### config.mk
export PLATFORM = ihp-sg13g2
export DESIGN_NAME = mult_accumulator
export DESIGN_NICKNAME = d
export VERILOG_FILES = /design/src/rtl/mult_pkg.sv /design/src/rtl/mult_sat_counter.sv /design/src/rtl/mult_accumulator.sv
export SDC_FILE = /design/constraint.sdc
export NUM_CORES = 1
export LEC_CHECK = 0
export BUFFER_PORTS_ARGS = -buffer_cell sg13g2_buf_2
export CAP_MARGIN = 20
export CORE_ASPECT_RATIO = 0.7
export CORE_UTILIZATION = 30
export CTS_CLUSTER_DIAMETER = 120
export CTS_CLUSTER_SIZE = 8
export DETAILED_ROUTE_END_ITERATION = 12
export MAX_ROUTING_LAYER = Metal4
export PLACE_DENSITY_LB_ADDON = 0.15
export SETUP_SLACK_MARGIN = 0.15
export SLEW_MARGIN = 40
export SYNTH_ARGS = -nofsm -noshare
export SYNTH_HDL_FRONTEND = slang
export SYNTH_SLANG_ARGS = --single-unit
### constraint.sdc
create_clock -name clk -period 4.4 [get_ports clk]
set_input_delay 0.22 -clock clk [delete_from_list [all_inputs] [get_ports clk]]
set_output_delay 0.22 -clock clk [all_outputs]
set_load 0.02 [all_outputs]
### src/rtl/mult_pkg.sv
// Shared definitions for the multiplier datapath blocks: the accumulator
// width helper and the accumulator state encoding.
package mult_pkg;

  typedef enum logic {ACCUM, HOLD} acc_state_e;

  // Accumulator width wide enough that len full-scale products never wrap.
  function automatic int acc_width(input int width, input int len);
    return 2 * width + $clog2(len);
  endfunction

endpackage

### src/rtl/mult_sat_counter.sv
// Saturating up-counter with synchronous clear. It sticks at all-ones and
// never wraps, so a long stall still reads as "very long".
module mult_sat_counter #(
  parameter int WIDTH = 16
) (
  input  logic             clk,
  input  logic             rst,
  input  logic             inc,
  input  logic             clr,
  output logic [WIDTH-1:0] count
);

  logic [WIDTH-1:0] count_reg;

  // Clear wins over increment; increment stops at the all-ones value.
  always_ff @(posedge clk or posedge rst) begin
    if (rst) begin
      count_reg <= '0;
    end else if (clr) begin
      count_reg <= '0;
    end else if (inc && (count_reg != '1)) begin
      count_reg <= count_reg + WIDTH'(1);
    end
  end

  assign count = count_reg;

endmodule

### src/rtl/mult_accumulator.sv
// Dot-product accumulator. It sums LEN consecutive unsigned products and
// offers the total on a valid/ready port. While a finished total is waiting,
// the product side is held off unless the total is retired in the same cycle.
// Optional feature macro: MULT_ACC_STALL_CNT_EN adds a saturating stall_cnt
// output that counts enabled cycles where a result waits on acc_ready.
module mult_accumulator
  import mult_pkg::*;
#(
  parameter int WIDTH       = 8,
  parameter int LEN         = 4,
  parameter int CHECK_PARAM = 1,
  localparam int ACC_W      = acc_width(WIDTH, LEN),
  localparam int CNT_W      = (LEN > 1) ? $clog2(LEN) : 1
) (
  input  logic               clk,
  input  logic               rst,
  input  logic               en,
  input  logic               clear,
  input  logic               prod_valid,
  input  logic [2*WIDTH-1:0] prod,
  output logic               prod_ready,
  output logic               acc_valid,
  output logic [ACC_W-1:0]   acc_data,
  input  logic               acc_ready,
  output logic [CNT_W-1:0]   acc_count
`ifdef MULT_ACC_STALL_CNT_EN
  ,
  output logic [15:0]        stall_cnt
`endif
);

  // Reject parameter values that would make the width arithmetic meaningless.
  generate
    if (CHECK_PARAM != 0) begin : g_check
      if (LEN < 1 || WIDTH < 2) begin : g_bad
        $error("mult_accumulator: LEN must be >= 1 and WIDTH >= 2");
      end
    end
  endgenerate

  localparam logic [CNT_W-1:0] LAST_CNT = CNT_W'(LEN - 1);

  acc_state_e       state_reg;
  logic [ACC_W-1:0] acc_reg;
  logic [ACC_W-1:0] data_reg;
  logic [CNT_W-1:0] count_reg;
  logic             valid_reg;
  logic             beat_in;
  logic             beat_out;
  logic [ACC_W-1:0] sum_next;

  // Handshake decode; ready follows acc_ready so HOLD can retire and refill together.
  always_comb begin
    prod_ready = en & ~clear & ((state_reg == ACCUM) | acc_ready);
    beat_in    = prod_valid & prod_ready;
    beat_out   = valid_reg & acc_ready & en;
    sum_next   = acc_reg + ACC_W'(prod);
  end

  // FSM and datapath. In HOLD the partial sum is already zero, so an incoming
  // beat uses the same accumulate path as in ACCUM; that also covers LEN==1,
  // where the retire-and-refill beat immediately lands a new result.
  always_ff @(posedge clk or posedge rst) begin
    if (rst) begin
      state_reg <= ACCUM;
      acc_reg   <= '0;
      data_reg  <= '0;
      count_reg <= '0;
      valid_reg <= 1'b0;
    end else if (clear) begin
      state_reg <= ACCUM;
      acc_reg   <= '0;
      count_reg <= '0;
      valid_reg <= 1'b0;
    end else if (en) begin
      if (beat_out) begin
        valid_reg <= 1'b0;
        state_reg <= ACCUM;
      end
      if (beat_in) begin
        if (count_reg == LAST_CNT) begin
          data_reg  <= sum_next;
          valid_reg <= 1'b1;
          acc_reg   <= '0;
          count_reg <= '0;
          state_reg <= HOLD;
        end else begin
          acc_reg   <= sum_next;
          count_reg <= count_reg + CNT_W'(1);
        end
      end
    end
  end

  assign acc_valid = valid_reg;
  assign acc_data  = data_reg;
  assign acc_count = count_reg;

`ifdef MULT_ACC_STALL_CNT_EN
  mult_sat_counter #(
    .WIDTH (16)
  ) u_stall_cnt (
    .clk   (clk),
    .rst   (rst),
    .inc   (en & valid_reg & ~acc_ready),
    .clr   (clear),
    .count (stall_cnt)
  );
`endif

endmodule

After elaboration in Yosys (flattened, before gate mapping)
Cells that the tools add are included.

storage, ports and cells
  input bits = 22
  register bits = 40
  word-level logic and storage cells = 38
  memories kept = 0
  bits in read-only memories = 0
  bits in writable memories = 0
  latch bits = 0
  output and inout port bits = 22

operators by class
  multiplexer cells = 18
  eq/ne operators = 1
  add/subtract/negate cells = 2
  shift operators = 0
  divide/modulo/power cells = 0
  order comparisons = 0
  $mul = 0
  bitwise operators = 8
  reduce and logical (&&, ||, !) cells = 4

operator list
  cell                   count
  $mux W18               4
  $add A18 B16 Y18       1
  $mux W1                10
  $mux W2                4
  $and A1 B1 Y1          5
  $reduce_and A4 Y1      1
  $reduce_bool A2 Y1     2
  $add A2 B1 Y2 const B  1
  $eq A2 B2 Y1 const B   1
  $not A1 Y1             2
  $reduce_and A2 Y1      1
  $or A1 B1 Y1           1

Depth between registers and ports, before layout
Gate-level depths: netlist (run 1).

  word-level depth = 7
  depth in mapped cells = 11
  mapped depth without buffers = 11

Worst setup path after synthesis (run 1)
Ideal clock, no wire load.

  kind = register -> register
  from = register acc_reg[1]
  to = register data_reg[17], in the netlist acc_data[17]
  arrival time = 1.485 ns
  path buffers = 0
  cell stages (with the launch flop) = 12
  period minus slack after synthesis = 1.607 ns
  path slack = 2.793 ns
  required time = 4.278 ns
  setup time = 0.122 ns
  cell sequence = dfrbpq_1 -> a22oi_1 -> o21ai_1 -> nand4_1 -> a21o_1 -> a22oi_1 -> nor4_2 -> o21ai_1 -> a22oi_1 -> o21ai_1 -> mux2_1 -> nand4_1

on the way
  word-level cells in the longest chain between the ends = 1

ends and longest elaborated chain
  item                      RTL line                source
  start: declaration        mult_accumulator.sv:44  logic [ACC_W-1:0] acc_reg;
  start signal: assignment  mult_accumulator.sv:88  acc_reg <= sum_next;
  $add A18 B16 Y18          mult_accumulator.sv:57  sum_next = acc_reg + ACC_W'(prod);
  end signal: assignment    mult_accumulator.sv:82  data_reg <= sum_next;
  end: declaration          mult_accumulator.sv:45  logic [ACC_W-1:0] data_reg;

No other way between the ends.
A chain may end at the register's enable or synchronous reset.

Worst setup path in the final report (run 1)
Same ends and word-level chain as after synthesis.

==> results of run 1 <==
[layout make-up]
class                   count  area [um2]
inverters                  14       76.20
clock buffers               9       212.3
fillers                   959        9268
repair buffers             60       513.5
multi-input cells         250        2453
flip-flops and latches     40        1960
[per-stage QoR]
step                utilization (%)  area [um2]
floorplan                         -        4578
global placement              34.54        5002
detailed placement            34.54        5002
CTS                           36.01        5215
global route                  36.01        5215
finish                        36.01        5215
[logic make-up after synthesis]
group / count (synthesis) / synth area share, %
compound gates: 81 / 17.83
xor+xnor: 33 / 10.46
buf+inv: 23 / 3.607
flops: 40 / 42.81
mux: 2 / 0.7928
simple gates: 134 / 24.50
[cells in the mapped netlist]
cell type	n	share of area [%]
sg13g2_or3_1	2	0.55
sg13g2_buf_4	1	0.32
sg13g2_a22oi_1	7	1.7
sg13g2_and2_1	8	1.6
sg13g2_a21o_1	16	4.4
sg13g2_nor4_2	1	0.48
sg13g2_or2_1	5	0.99
sg13g2_a221oi_1	2	0.63
sg13g2_buf_8	1	0.52
sg13g2_xor2_1	15	4.8
sg13g2_and3_1	1	0.28
sg13g2_nor2_1	21	3.3
sg13g2_mux2_1	2	0.79
sg13g2_xnor2_1	18	5.7
sg13g2_inv_1	14	1.7
sg13g2_nand2_1	58	9.2
sg13g2_buf_1	7	1.1
sg13g2_dfrbpq_1	40	43
sg13g2_nand3b_1	1	0.28
sg13g2_nand4_1	7	1.7
sg13g2_nand2b_1	6	1.2
sg13g2_nor3_1	13	2.6
sg13g2_o21ai_1	39	7.7
sg13g2_nor2b_1	1	0.20
sg13g2_a21oi_1	17	3.4
sg13g2_or2_2	2	0.48
sg13g2_nand3_1	7	1.4
sg13g2_or4_1	1	0.32
[worst min-delay path by stage]
| stage | from | endpoint | slack (ns) | depth (start not counted) |
|---|---|---|---|---|
| 6_report | clear | acc_reg[0] | 0.22 | 2 |
| 4_1_cts | clear | acc_reg[0] | 0.20 | 2 |
| 2_1_floorplan | clear | acc_reg[0] | 0.27 | 1 |
| 3_3_place_gp | acc_data[14] | acc_data[14] | 0.27 | 2 |
| 3_5_place_dp | acc_data[6] | acc_data[6] | 0.27 | 2 |
| 5_1_grt | clear | acc_count[1] | 0.22 | 2 |
[layer usage]
layer | vias up | global-route usage [%]
Metal4 | 0 | 0
Metal5 | - | -
Metal3 | 34 | 9.780
Metal2 | 1025 | 10.79
Metal1 | 1218 | -
[power groups by stage]
stage               logic (mW)  registers, mW  clock network (mW)
floorplan               0.0676          0.528                   0
global placement         0.100          0.528                   0
detailed placement       0.102          0.528                   0
CTS                      0.102          0.523               0.262
global route             0.114          0.525               0.277
finish                   0.100          0.524               0.253
==> impl.org, run 1 <==
** Layout
- Share of final-layout standard cells stronger than drive strength 1 :: 14.75%
- 0 antenna diodes ended up in the layout.
- Commonest cells after routing, fill and taps aside :: sg13g2_nand2_1, sg13g2_buf_2, sg13g2_dfrbpq_1
- The count of cells in the finished layout, fillers not included, comes to 373.
- At the end of the flow, the number of nets in the layout was approximately 400.
- The library cell used most frequently in the layout, excluding fill and tap cells, is sg13g2_nand2_1.
- From synthesis to final layout, the design area changed by 13.91%.

** Timing
- Setup violations remaining at the end of the flow were counted as 0.
- Setup repair after global routing left no endpoint under its margin.
- Peak clock frequency supported by timing :: 528.9 MHz
- Adding up every negative setup slack in the final design gives 0 ns.
- Pins over their fanout limit :: 0
- Worst Max-Slew Pin Slew :: 0.2841 ns
- The final-report hold violation count is 0.
- Period Utilization, post-route :: 42.98%
- Hold_ws :: 0.2158 ns
- The number of max-slew violations in the final report came to 0.
- Between clock sinks in the finished design, the worst skew comes to roughly 0.004 ns.
- Setup slack closes at approximately 2.5 ns.
- The clock period could shrink to 1.891 ns.
- Measured against its own limit, the worst slew margin works out to 88.67%.

** Job
- Across the run, the number of max-cap violations was 0.

** Worst setup path
- Data on the critical path is required at its endpoint by between 4 and 5 ns.
- Worst path arrival time :: around 1.9 ns
- CP max-delay cell :: sg13g2_o21ai_1
- Endpoint of the worst-slack reg-to-reg timing path :: acc_data[17]
- The critical path crosses 11 cells after its start point.
- Crit path buf inv count :: 0
- Critical Path Sink :: acc_data[17]
- For flop-to-flop paths, the worst setup slack is 2.51 ns.
- In this design, the stage delay of the slowest critical-path cell is approximately 0.24 ns.
- The worst setup path is of the flop to flop kind.
- In this run the worst setup path begins at acc_reg[1].
- Worst r2r src :: acc_reg[1]
- The critical path goes through a22oi_1 > o21ai_1 > nand4_1 > a21o_1 > a22oi_1 > nor4_2 > o21ai_1 > a22oi_1 > o21ai_1 > mux2_1 > nand4_1.
- The kind of cell with the highest combined delay along the critical path is compound AO/OA/AOI/OAI gates.
- Element type at the critical path end :: flop
- R2R depth :: 11
- Critical path peak fanout :: 5
- Startpoint types :: flop

** Placement
- Setup Slack @ Placement :: 2.438 ns
- Half-perimeter wire length after placement :: around 7200 um
- Number of buffer cells added on primary ports :: 43
- At the end of routability-driven placement, the weighted congestion stood at approximately 0.62.
- Cell count after placement :: roughly 360

** Drt
- Wires add up to 9156 um.
- In the final routing, the length of wire on Metal2 measures 4271 um.
- In the routed design, unresolved DRC markers number 0.
- The first detailed-routing pass took 4 iterations.
- The detail route stage leaves a number of antenna-violating nets equal to 0.
- In the detailed route, the total length drawn on Metal4 is 151 um.
- Number of design-rule violations left by the first detailed-router iteration :: 113
- Routed vias/inst :: 6.105
- The detailed router placed 2277 vias in this run.
- Dividing the detail-routed wire length by the instance count gives 24.55 um.
- Top metal layer carrying routed signals :: Metal4
- Detail Route Metal3 WL :: 4733 um

** CTS
- In this run the number of H-tree levels came out at 3.
- Clk Tree Root Cell :: sg13g2_buf_8
- Counting along the longest clock path gives a buffer depth of 2.
- TritonCTS created 9 clock buffers.
- Clock-pin slew was measured on the worst setup and hold paths at 0.03 ns.
- Post-CTS repair changed the size of 0 cells.
- Skew-Pair Late Insertion Delay :: 0.17 ns
- Post-CTS setup buffer count :: 0
- The clock net in this run drives a total of 40 sinks.
- After clock tree synthesis, the flow added hold-fix buffers numbering 0.
- TritonCTS clock tree :: done

** Floorplanning
- The die covers 25270 um2.
- Tap cells :: 0
- Floorplan Core Area :: 14480 um2
- The initial utilization of the core area, before any placement, comes to 31.61%.
- The floorplan step set the die height to approximately 140 um.
- Boundary Pins :: 44
- Horiz. Die Dim :: 182.6 um
- Core Rows :: 26

** Synth
- Warnings, synthesis :: 1
- Mean cell area of the mapped netlist :: 14.63 um2
- Synthesis handed over a netlist of 313 instances.
- The mapped netlist covers 4578 um2.
- The synthesized design contains 40 register bits.
- Post-synthesis cell type count :: 28
- For this run, the register share of the synthesized area comes to 42.81%.
- Counting every net in the synthesized netlist gives 335.

** Pwr
- Internal Power :: 703.4 uW
- Of the total power, combinational logic draws 11.5%.
- Summed over all nets, the switching power comes to 173.4 uW.
- In this run the static leakage power is 597.6 nW.
- In this run, flip-flops and latches consume between 50% and 60% of the power.
- Switching share of power :: around a fifth
- The clock network burns 28.9% of the power.
- Worst IR drop on VDD :: around 3000 uV
- Total power :: 877.4 uW
- Dividing total power by cell area gives a power density of 168.3 nW/um2.

** Global routing
- Summed over all layers, the global routing overflow is 0.
- For this run, the total global-route usage over all layers was measured as 7.121%.
- The number of global-route vias before repair is around 2400.
- Entering global routing, the biggest net connects 9 pins.
- Global-route wire length before repair :: 14880 um
- Initial antenna violation count :: 0

** Worst hold path
- The min-delay analysis places its worst path in the category primary input to flop.

** Status
- Outcome :: complete, no violations
No activity file was read; power rests on OpenSTA's default activity.
==> run 2: changes to the inputs <==
Settings changed: ABC_AREA from default to 1.
Clock period 4.4 ns to 1.55 ns, I/O delays scaled along.
==> impl.org, run 2 <==
** Worst setup path
- Counting stages on the worst path, the most repeated cell is sg13g2_buf_1.
- The largest fanout on the critical path is 2 (was 5).
- Type of the worst setup path :: flop to flop (unchanged)
- The worst-case register-to-register setup slack was -0.24 ns (was 2.51 ns).
- Cells along the critical path :: nand2_2 > o21ai_1 > nand2_1 > nand2_2 > buf_1 > buf_1 > buf_1 > buf_1 > buf_1 > buf_1 > buf_1 > buf_1 > buf_1 > buf_2 > buf_2 > buf_1 > buf_1 > buf_1 > xor2_1 > nand2_1 > o21ai_1 (was a22oi_1 > o21ai_1 > nand4_1 > a21o_1 > a22oi_1 > nor4_2 > o21ai_1 > a22oi_1 > o21ai_1 > mux2_1 > nand4_1)
- CP max-delay cell :: sg13g2_dfrbpq_2 (was sg13g2_o21ai_1)
- The reg-to-reg startpoint is acc_reg[0] (was acc_reg[1]).
- The capture point of the worst path is acc_reg[3] (was acc_data[17]).
- The signal arrival time at the worst endpoint was 1.88 ns (was 1.94 ns).
- Critical Path Start :: acc_reg[0] (was acc_reg[1])
- The critical path endpoint category was a flop (unchanged).
- Startpoint types :: flop (unchanged)
- Critical path data required time :: 1.65 ns (was 4.45 ns)
- Endpoint of the worst-slack reg-to-reg timing path :: acc_reg[3] (was acc_data[17])
- The number of cell instances on the worst register-to-register path is 21 (was 11).
- The largest stage delay on the critical path came to 0.19 ns (was 0.24 ns).

** Synth
- The Yosys warning count came to 1 (unchanged).
- Biggest area consumer among synthesized cells :: sg13g2_dfrbpq_1 (unchanged)
- The portion of synthesized cell area occupied by the leading cell type was 49.02% (was 42.81%).
- Synth Net Count :: 285 (was 335)
- The synthesized area was 3997 um2 (was 4578 um2).
- Sequential fraction of the synthesis area :: 49.02% (was 42.81%)
- The dominant synthesized flop cell is sg13g2_dfrbpq_1 (unchanged).
- Synthesized instance count :: 263 (was 313)
- Most repeated cell in the gate-level netlist after synthesis :: sg13g2_nand2_1 (unchanged)
- The mean area per synthesized cell was 15.20 um2 (was 14.63 um2).
- Number of storage elements in the synthesis netlist :: 40 (unchanged)
- Cell types with the highest counts after synthesis :: sg13g2_nand2_1, sg13g2_dfrbpq_1, sg13g2_inv_1 (was sg13g2_nand2_1, sg13g2_dfrbpq_1, sg13g2_o21ai_1)
- The number of unique standard cell types used by synthesis was 20 (was 28).
- Cell types occupying the most area after synthesis :: sg13g2_dfrbpq_1, sg13g2_nand2_1, sg13g2_mux2_1 (was sg13g2_dfrbpq_1, sg13g2_nand2_1, sg13g2_o21ai_1)

** Timing
- Hold_ws :: 0.07229 ns (was 0.2158 ns)
- The final setup TNS is -1.906 ns (was 0 ns).
- Pins over their fanout limit :: 0 (unchanged)
- The transition at the pin with the smallest max-transition slack was 0.2639 ns (was 0.2841 ns).
- The final critical delay including setup and external delays came to 1.785 ns (was 1.891 ns).
- Final setup slack of the worst path :: -0.2354 ns (was 2.509 ns)
- Unrepaired setup endpoints after global routing :: yes (was no)
- Normalized max-slew margin :: 89.47% (was 88.67%)
- Period Utilization, post-route :: 115.2% (was 42.98%)
- The maximum clock rate came to 560.1 MHz (was 528.9 MHz).
- The final-report hold violation count came to 0 (unchanged).
- Skew final :: 0.004613 ns (was 0.003893 ns)
- Final setup violation count :: 18 (was 0)
- The number of max-slew violations in the final report is 0 (unchanged).

** Global routing
- Initial antenna violation count :: 0 (unchanged)
- The number of global-route vias before repair came to 2138 (was 2434).
- The total congestion overflow was 0 (unchanged).
- The largest net degree at the start of global routing is 9 (unchanged).
- The global-route wire length before repair was 13460 um (was 14880 um).
- The total global-route track usage was 7.289% (was 7.121%).

** Layout
- Number of nets at the end of the flow :: 404 (was 397)
- Total inserted antenna cells :: 0 (unchanged)
- Area delta synth->final :: 27.69% (was 13.91%)
- Commonest cells after routing, fill and taps aside: sg13g2_buf_1, sg13g2_nand2_1, sg13g2_buf_2 (was sg13g2_nand2_1, sg13g2_buf_2, sg13g2_dfrbpq_1).
- Fill cell instance count of the final layout :: 856 (was 959)
- The layout cell share with drive strength beyond 1 was 23.77% (was 14.75%).
- Most common cell after layout, fill and taps aside :: sg13g2_buf_1 (was sg13g2_nand2_1)
- The utilization of the core after routing is 39.34% (was 36.01%).

** Drt
- The initial detailed-routing violation count was 69 (was 113).
- The per-cell via count in the routed design was 5.096 (was 6.105).
- The count of nets left with antenna violations after detail routing is 0 (unchanged).
- The number of detailed-route iterations in the first pass is 4 (unchanged).
- The number of remaining DRC errors came to 0 (unchanged).
- The mean routed wirelength per cell was 21.77 um (was 24.55 um).
- Wire length after detailed routing :: 8425 um (was 9156 um)
- The total number of vias came to 1972 (was 2277).

** Floorplanning
- The die span in y came to 131.6 um (was 138.4 um).
- Core Rows :: 25 (was 26)
- The number of top-level pins was 44 (unchanged).
- Die ar. :: 22760 um2 (was 25270 um2)
- The area of the core was 12970 um2 (was 14480 um2).
- Tap cells :: 0 (unchanged)
- The chip width is 173.0 um (was 182.6 um).
- Initial standard-cell utilization of the core :: 30.81% (was 31.61%)

** CTS
- The number of sinks on the clock net came to 40 (unchanged).
- The clock tree from TritonCTS is done (unchanged).
- H-tree depth reported by CTS :: 3 (unchanged)
- The number of hold-repair buffers added at the cts stage came to 0 (unchanged).
- CTS clock-pin slew for the worst setup and hold paths :: 0.04 ns (was 0.03 ns)
- The number of buffers between clock root and the deepest sink is 2 (unchanged).
- The insertion delay of the later-clocked pin in the worst-skew pair is 0.23 ns (was 0.17 ns).
- TritonCTS buffer count :: 9 (unchanged)
- Clk Tree Root Cell :: sg13g2_buf_4 (was sg13g2_buf_8)

** Status
- Violated checks :: setup timing
- Outcome: finished with violations (was complete, no violations).

** Placement
- The placed wire-length estimate came to 6151 um (was 7243 um).
- Setup Slack @ Placement :: -0.1393 ns (was 2.438 ns)
- Number of buffer cells added on primary ports :: 43 (unchanged)
- Final weighted congestion in routability-driven placement :: 0.5835 (was 0.6157)

** Pwr
- The worst ir drop on vdd came to 7069 uV (was 3005 uV).
- Internal Power :: 2.375 mW (was 703.4 uW)
- Combinational Power Share :: 24.0% (was 11.5%)
- Switching power :: 766.6 uW (was 173.4 uW)
- Seq pwr share :: 59.3% (was 59.7%)
- Switching share of power :: 24.40% (was 19.77%)
- Part of the power in the clock network :: 16.7% (was 28.9%)
- Total power :: 3.142 mW (was 877.4 uW)
- Standby leakage power :: 509.9 nW (was 597.6 nW)
- The ratio of total power to cell area was 615.6 nW/um2 (was 168.3 nW/um2).

** Worst hold path
- The worst min-delay path category is primary input to flop (unchanged).

** Job
- The reported max-cap violation count came to 0 (unchanged).
-- run 2: changes by cell type after synthesis, sizes merged, moves of 8 or more --
cell and change:
o21ai -17, nor2 -8, inv +22, nand2 +20
a21o -16, xnor2 -9, mux2 +13, and2 -8
a21oi -8, nor3 -12
-- run 2: final cells by class --
type	count	area (um2)	share of cell area, %
timing repair buffer	112	927.2	18.17
inverter	36	196.0	3.839
clock buffer	16	181.4	3.555
sequential	40	1963	38.46
multi-input combinational	183	1836	35.98
-- run 2: worst max-delay path, delay by kind of cell, from the launching register on --
kind	cells	cell delay, ns
AO/OA/AOI/OAI	2	0.15
XOR/XNOR	1	0.13
buffers and inverters	14	0.90
flip-flops	1	0.19
AND/OR/NAND/NOR	4	0.26
-- run 2: what timing repair did --
| item | 4_1_cts | 5_1_grt |
|---|---|---|
| setup buffers | 29 | 4 |
| setup endpoints to repair | 16 | 22 |
| pin swaps | 4 | 10 |
| resized for setup | 4 | 9 |
| cloned | 0 | 0 |
-- run 2: cells by family after synthesis --
kind of cell / after synthesis / synth area share (%)
buffers and inverters: 40 / 5.674
muxes: 15 / 6.809
DFF: 40 / 49.02
and+or+nand+nor: 117 / 24.15
AOI/OAI and AO/OA: 32 / 7.444
xor gates and xnor gates: 19 / 6.900
-- run 2: layer usage --
metal / global-route usage (%) / vias up / routed length [um]
Metal1: - / 1103 / -
Metal2: 11.91 / 854 / 4384
Metal3: 9.279 / 15 / 3968
Metal4: 0 / 0 / 73
Metal5: - / - / 0
-- run 2: worst min path at each step --
stage	start	endpoint	depth (start not counted)
3_3_place_gp	state_reg	state_reg	2
4_1_cts	en	acc_valid	4
6_report	en	acc_valid	4
3_5_place_dp	state_reg	state_reg	2
2_1_floorplan	en	acc_valid	3
5_1_grt	en	acc_valid	4
-- run 2: power by group through the flow --
| stage | combinational (mW) | sequential [mW] | clock [mW] |
|---|---|---|---|
| after detailed placement | 0.735 | 1.88 | 0 |
| after CTS | 0.759 | 1.87 | 0.545 |
| final | 0.754 | 1.86 | 0.524 |
| after floorplan | 0.314 | 1.99 | 0 |
| after global placement | 0.738 | 1.88 | 0 |
| after global routing | 0.837 | 1.89 | 0.584 |
-- run 2: per-stage QoR --
step                      instances  instance area, um2
after global routing            387                5104
after floorplan                 263                4003
after global placement          338                4648
after CTS                       383                5053
after detailed placement        338                4648
final                           387                5104
==> run 3: changes to the inputs <==
Settings changed: CORE_UTILIZATION 30 to 40.
==> impl.org, run 3 (synthesis gave the netlist of run 2 again) <==
** Placement
- Half-perimeter wire length after placement :: 5898 um (was 6151 um)
- The quantity of I/O buffers inserted on ports came to 43 (unchanged).
- Final weighted congestion in routability-driven placement :: 0.5602 (was 0.5835)
- The post-placement setup slack was -0.1158 ns (was -0.1393 ns).
- Cell count after placement :: 332 (was 338)

** Timing
- Worst Max-Slew Pin Slew :: 0.2505 ns (was 0.2639 ns)
- The maximum clock rate came to 584.4 MHz (was 560.1 MHz).
- The minimum hold slack was 0.08618 ns (was 0.07229 ns).
- The number of max-fanout violations in the final report is 0 (unchanged).
- The final critical delay including setup and external delays was 1.711 ns (was 1.785 ns).
- The setup-violating endpoint count in the final report came to 12 (was 18).
- Unrepaired setup endpoints after global routing: yes (unchanged).
- The final-report hold violation count was 0 (unchanged).
- Final setup slack of the worst path :: -0.1612 ns (was -0.2354 ns)
- The worst relative slew slack came to 90.01% (was 89.47%).
- The worst setup skew after layout was 0.003714 ns (was 0.004613 ns).
- Final-report max-slew violation count :: 0 (unchanged)
- Period Utilization, post-route :: 110.4% (was 115.2%)

** CTS
- The number of buffers inserted during clock tree synthesis came to 9 (unchanged).
- Clock sink total :: 40 (unchanged)
- Max Root-Sink Buffers :: 2 (unchanged)
- The number of hold-repair buffers added at the cts stage came to 0 (unchanged).
- Clk Tree Root Cell :: sg13g2_buf_4 (unchanged)
- Skew-Pair Late Insertion Delay :: 0.23 ns (about the same)
- The clock tree from TritonCTS is done (unchanged).
- The clock slew at the register clock pins of the worst setup and hold paths came to 0.04 ns (about the same).
- The deepest level of the CTS H-tree is 3 (unchanged).

** Worst setup path
- Cell family contributing the most delay on the critical path :: simple AND/OR/NAND/NOR gates (was buffers and inverters)
- Worst r2r src :: acc_reg[0] (unchanged)
- Crit path buf inv count :: 0 (was 14)
- Critical path data required time :: 1.66 ns (was 1.65 ns)
- The largest fanout on the critical path was 3 (was 2).
- The kind of start point of the critical path is a flop (unchanged).
- Biggest cell delay along the critical path :: 0.19 ns (about the same)
- Type of the worst setup path :: flop to flop (unchanged)
- The cell repeated most along the worst path was sg13g2_nand2_2 (was sg13g2_buf_1).
- Cells along the critical path: nand2_2 > o21ai_1 > nand2_1 > nand2_2 > nand2_2 > nand2_2 > nand2_2 > nand2_2 > nand3_1 > nand2_2 > o21ai_1 > o21ai_1 > nand3_1 > nand2b_2 > nand3_1 > nand3_1 > nand3_1 > nand2_1 (was nand2_2 > o21ai_1 > nand2_1 > nand2_2 > buf_1 > buf_1 > buf_1 > buf_1 > buf_1 > buf_1 > buf_1 > buf_1 > buf_1 > buf_2 > buf_2 > buf_1 > buf_1 > buf_1 > xor2_1 > nand2_1 > o21ai_1).
- Element type at the critical path end :: flop (unchanged)
- The signal arrival time at the worst endpoint came to 1.83 ns (was 1.88 ns).
- Critical Path Start :: acc_reg[0] (unchanged)
- The slowest cell on the critical path is sg13g2_dfrbpq_2 (unchanged).

** Job
- The reported max-cap violation count was 0 (unchanged).

** Floorplanning
- Die outline height :: 118.6 um (was 131.6 um)
- The area of the core came to 9449 um2 (was 12970 um2).
- Core Rows :: 21 (was 25)
- The number of top-level pins came to 44 (unchanged).
- The initial standard-cell utilization of the core came to 42.30% (was 30.81%).
- The area enclosed by the die boundary is 18330 um2 (was 22760 um2).
- Horiz. Die Dim :: 154.5 um (was 173.0 um)
- The total number of tap cells was 0 (unchanged).

** Drt
- Wire length after detailed routing :: 7542 um (was 8425 um)
- Number of vias after detailed routing :: 1865 (was 1972)
- Final ANT Viol Nets :: 0 (unchanged)
- The mean routed wirelength per cell came to 21.07 um (was 21.77 um).
- Routed vias/inst :: 5.209 (was 5.096)
- The number of detailed-route iterations in the first pass is 3 (was 4).
- Remaining routing DRC violations :: 0 (unchanged)
- The initial detailed-routing violation count was 56 (was 69).

** Global routing
- The largest net degree at the start of global routing was 9 (unchanged).
- The total global-route track usage was 8.266% (was 7.289%).
- The number of antenna violations at the first check in global routing came to 0 (unchanged).
- The number of global-route vias before repair was 2039 (was 2138).
- Global-route wire length before repair :: 12180 um (was 13460 um)
- GR Overflow Total :: 0 (unchanged)

** Layout
- Combined area of the multi-input logic cells :: 1831 um2 (was 1836 um2)
- Post-Route Utilization :: 51.48% (was 39.34%)
- Flip-flop and latch area :: 1963 um2 (unchanged)
- The net count of the finished layout came to 375 (was 404).
- The area overhead of the layout relative to synthesis is 21.70% (was 27.69%).
- Most common cell after layout, fill and taps aside :: sg13g2_nand2_1 (was sg13g2_buf_1)
- Non-filler instance count after layout :: 358 (was 387)
- Commonest cells after routing, fill and taps aside: sg13g2_nand2_1, sg13g2_buf_2, sg13g2_buf_1 (was sg13g2_buf_1, sg13g2_nand2_1, sg13g2_buf_2).
- The antenna cell count was 0 (unchanged).
- Fill cell instance count of the final layout :: 564 (was 856)
- Share of final-layout standard cells stronger than drive strength 1 :: 22.91% (was 23.77%)

** Status
- Violated checks :: setup timing (unchanged)
- Outcome :: finished with violations (unchanged)

** Pwr
- The standby leakage power came to 308.2 nW (was 509.9 nW).
- The worst ir drop on vdd came to 7792 uV (was 7069 uV).
- The power consumption was 3.098 mW (was 3.142 mW).
- Power density over the cells :: 636.9 nW/um2 (was 615.6 nW/um2)

** Worst hold path
- Path class of the lowest-slack min-delay path :: primary input to flop (unchanged)
- Hold_sp :: en (unchanged)
==> run 3: cell types whose count changed in the layout (fill, tap and decap cells not counted), sizes merged <==
| cell | change |
|---|---|
| buf | -29 |
==> run 3: metal layers <==
metal   track usage, %  up-vias  wire length [um]  part of all wire [%]
Metal1               -     1044                 -                     -
Metal2           13.11      807              3773                    50
Metal3           10.79       14              3701                    49
Metal4         0.07580        0                67                  0.89
Metal5               -        -                 0                     0
==> run 3: final timing paths <==
check / depth (start not counted) / slack [ns] / end
worst min-delay path: 4 / 0.09 / acc_valid
worst min register to register: 2 / 0.30 / acc_data[16]
min in group asynchronous: 2 / 0.16 / acc_data[12]
worst max-delay path: 18 / -0.16 / acc_data[14]
worst max register to register: 18 / -0.16 / acc_data[14]
max in group asynchronous: 4 / 0.98 / acc_reg[13]
==> run 3: area by class of cell <==
| cell class | count | area share (%) |
|---|---|---|
| multi-input cells | 183 | 37.64 |
| clock buffers | 16 | 3.730 |
| flip-flops and latches | 40 | 40.36 |
| inverters | 36 | 4.028 |
| repair buffers | 83 | 14.25 |
==> run 3: worst min-delay path, stage by stage <==
cell	delay, ns
sg13g2_buf_2	0.06
sg13g2_nand2_1	0.05
sg13g2_nand3_1	0.04
sg13g2_nand2_1	0.05
==> run 3: where the power goes <==
part / internal [mW] / switching, mW
Clock: 0.264 / 0.249
Combinational: 0.331 / 0.400
Sequential: 1.76 / 0.0911
Total: 2.36 / 0.740
==> run 3: timing repair <==
item / in CTS / in global routing
setup buffers: 6 / 4
endpoints found under the hold margin: 0 / 0
resized for setup: 2 / 4
endpoints found under the setup margin: 17 / 20
pin swaps: 9 / 7
==> run 3: metrics by stage <==
step                      instance area, um2  setup TNS [ns]
after floorplan                         4003               0
after global placement                  4590         -0.3640
after detailed placement                4590         -0.7213
after CTS                               4821         -0.9867
after global routing                    4864          -4.207
final                                   4864          -1.332
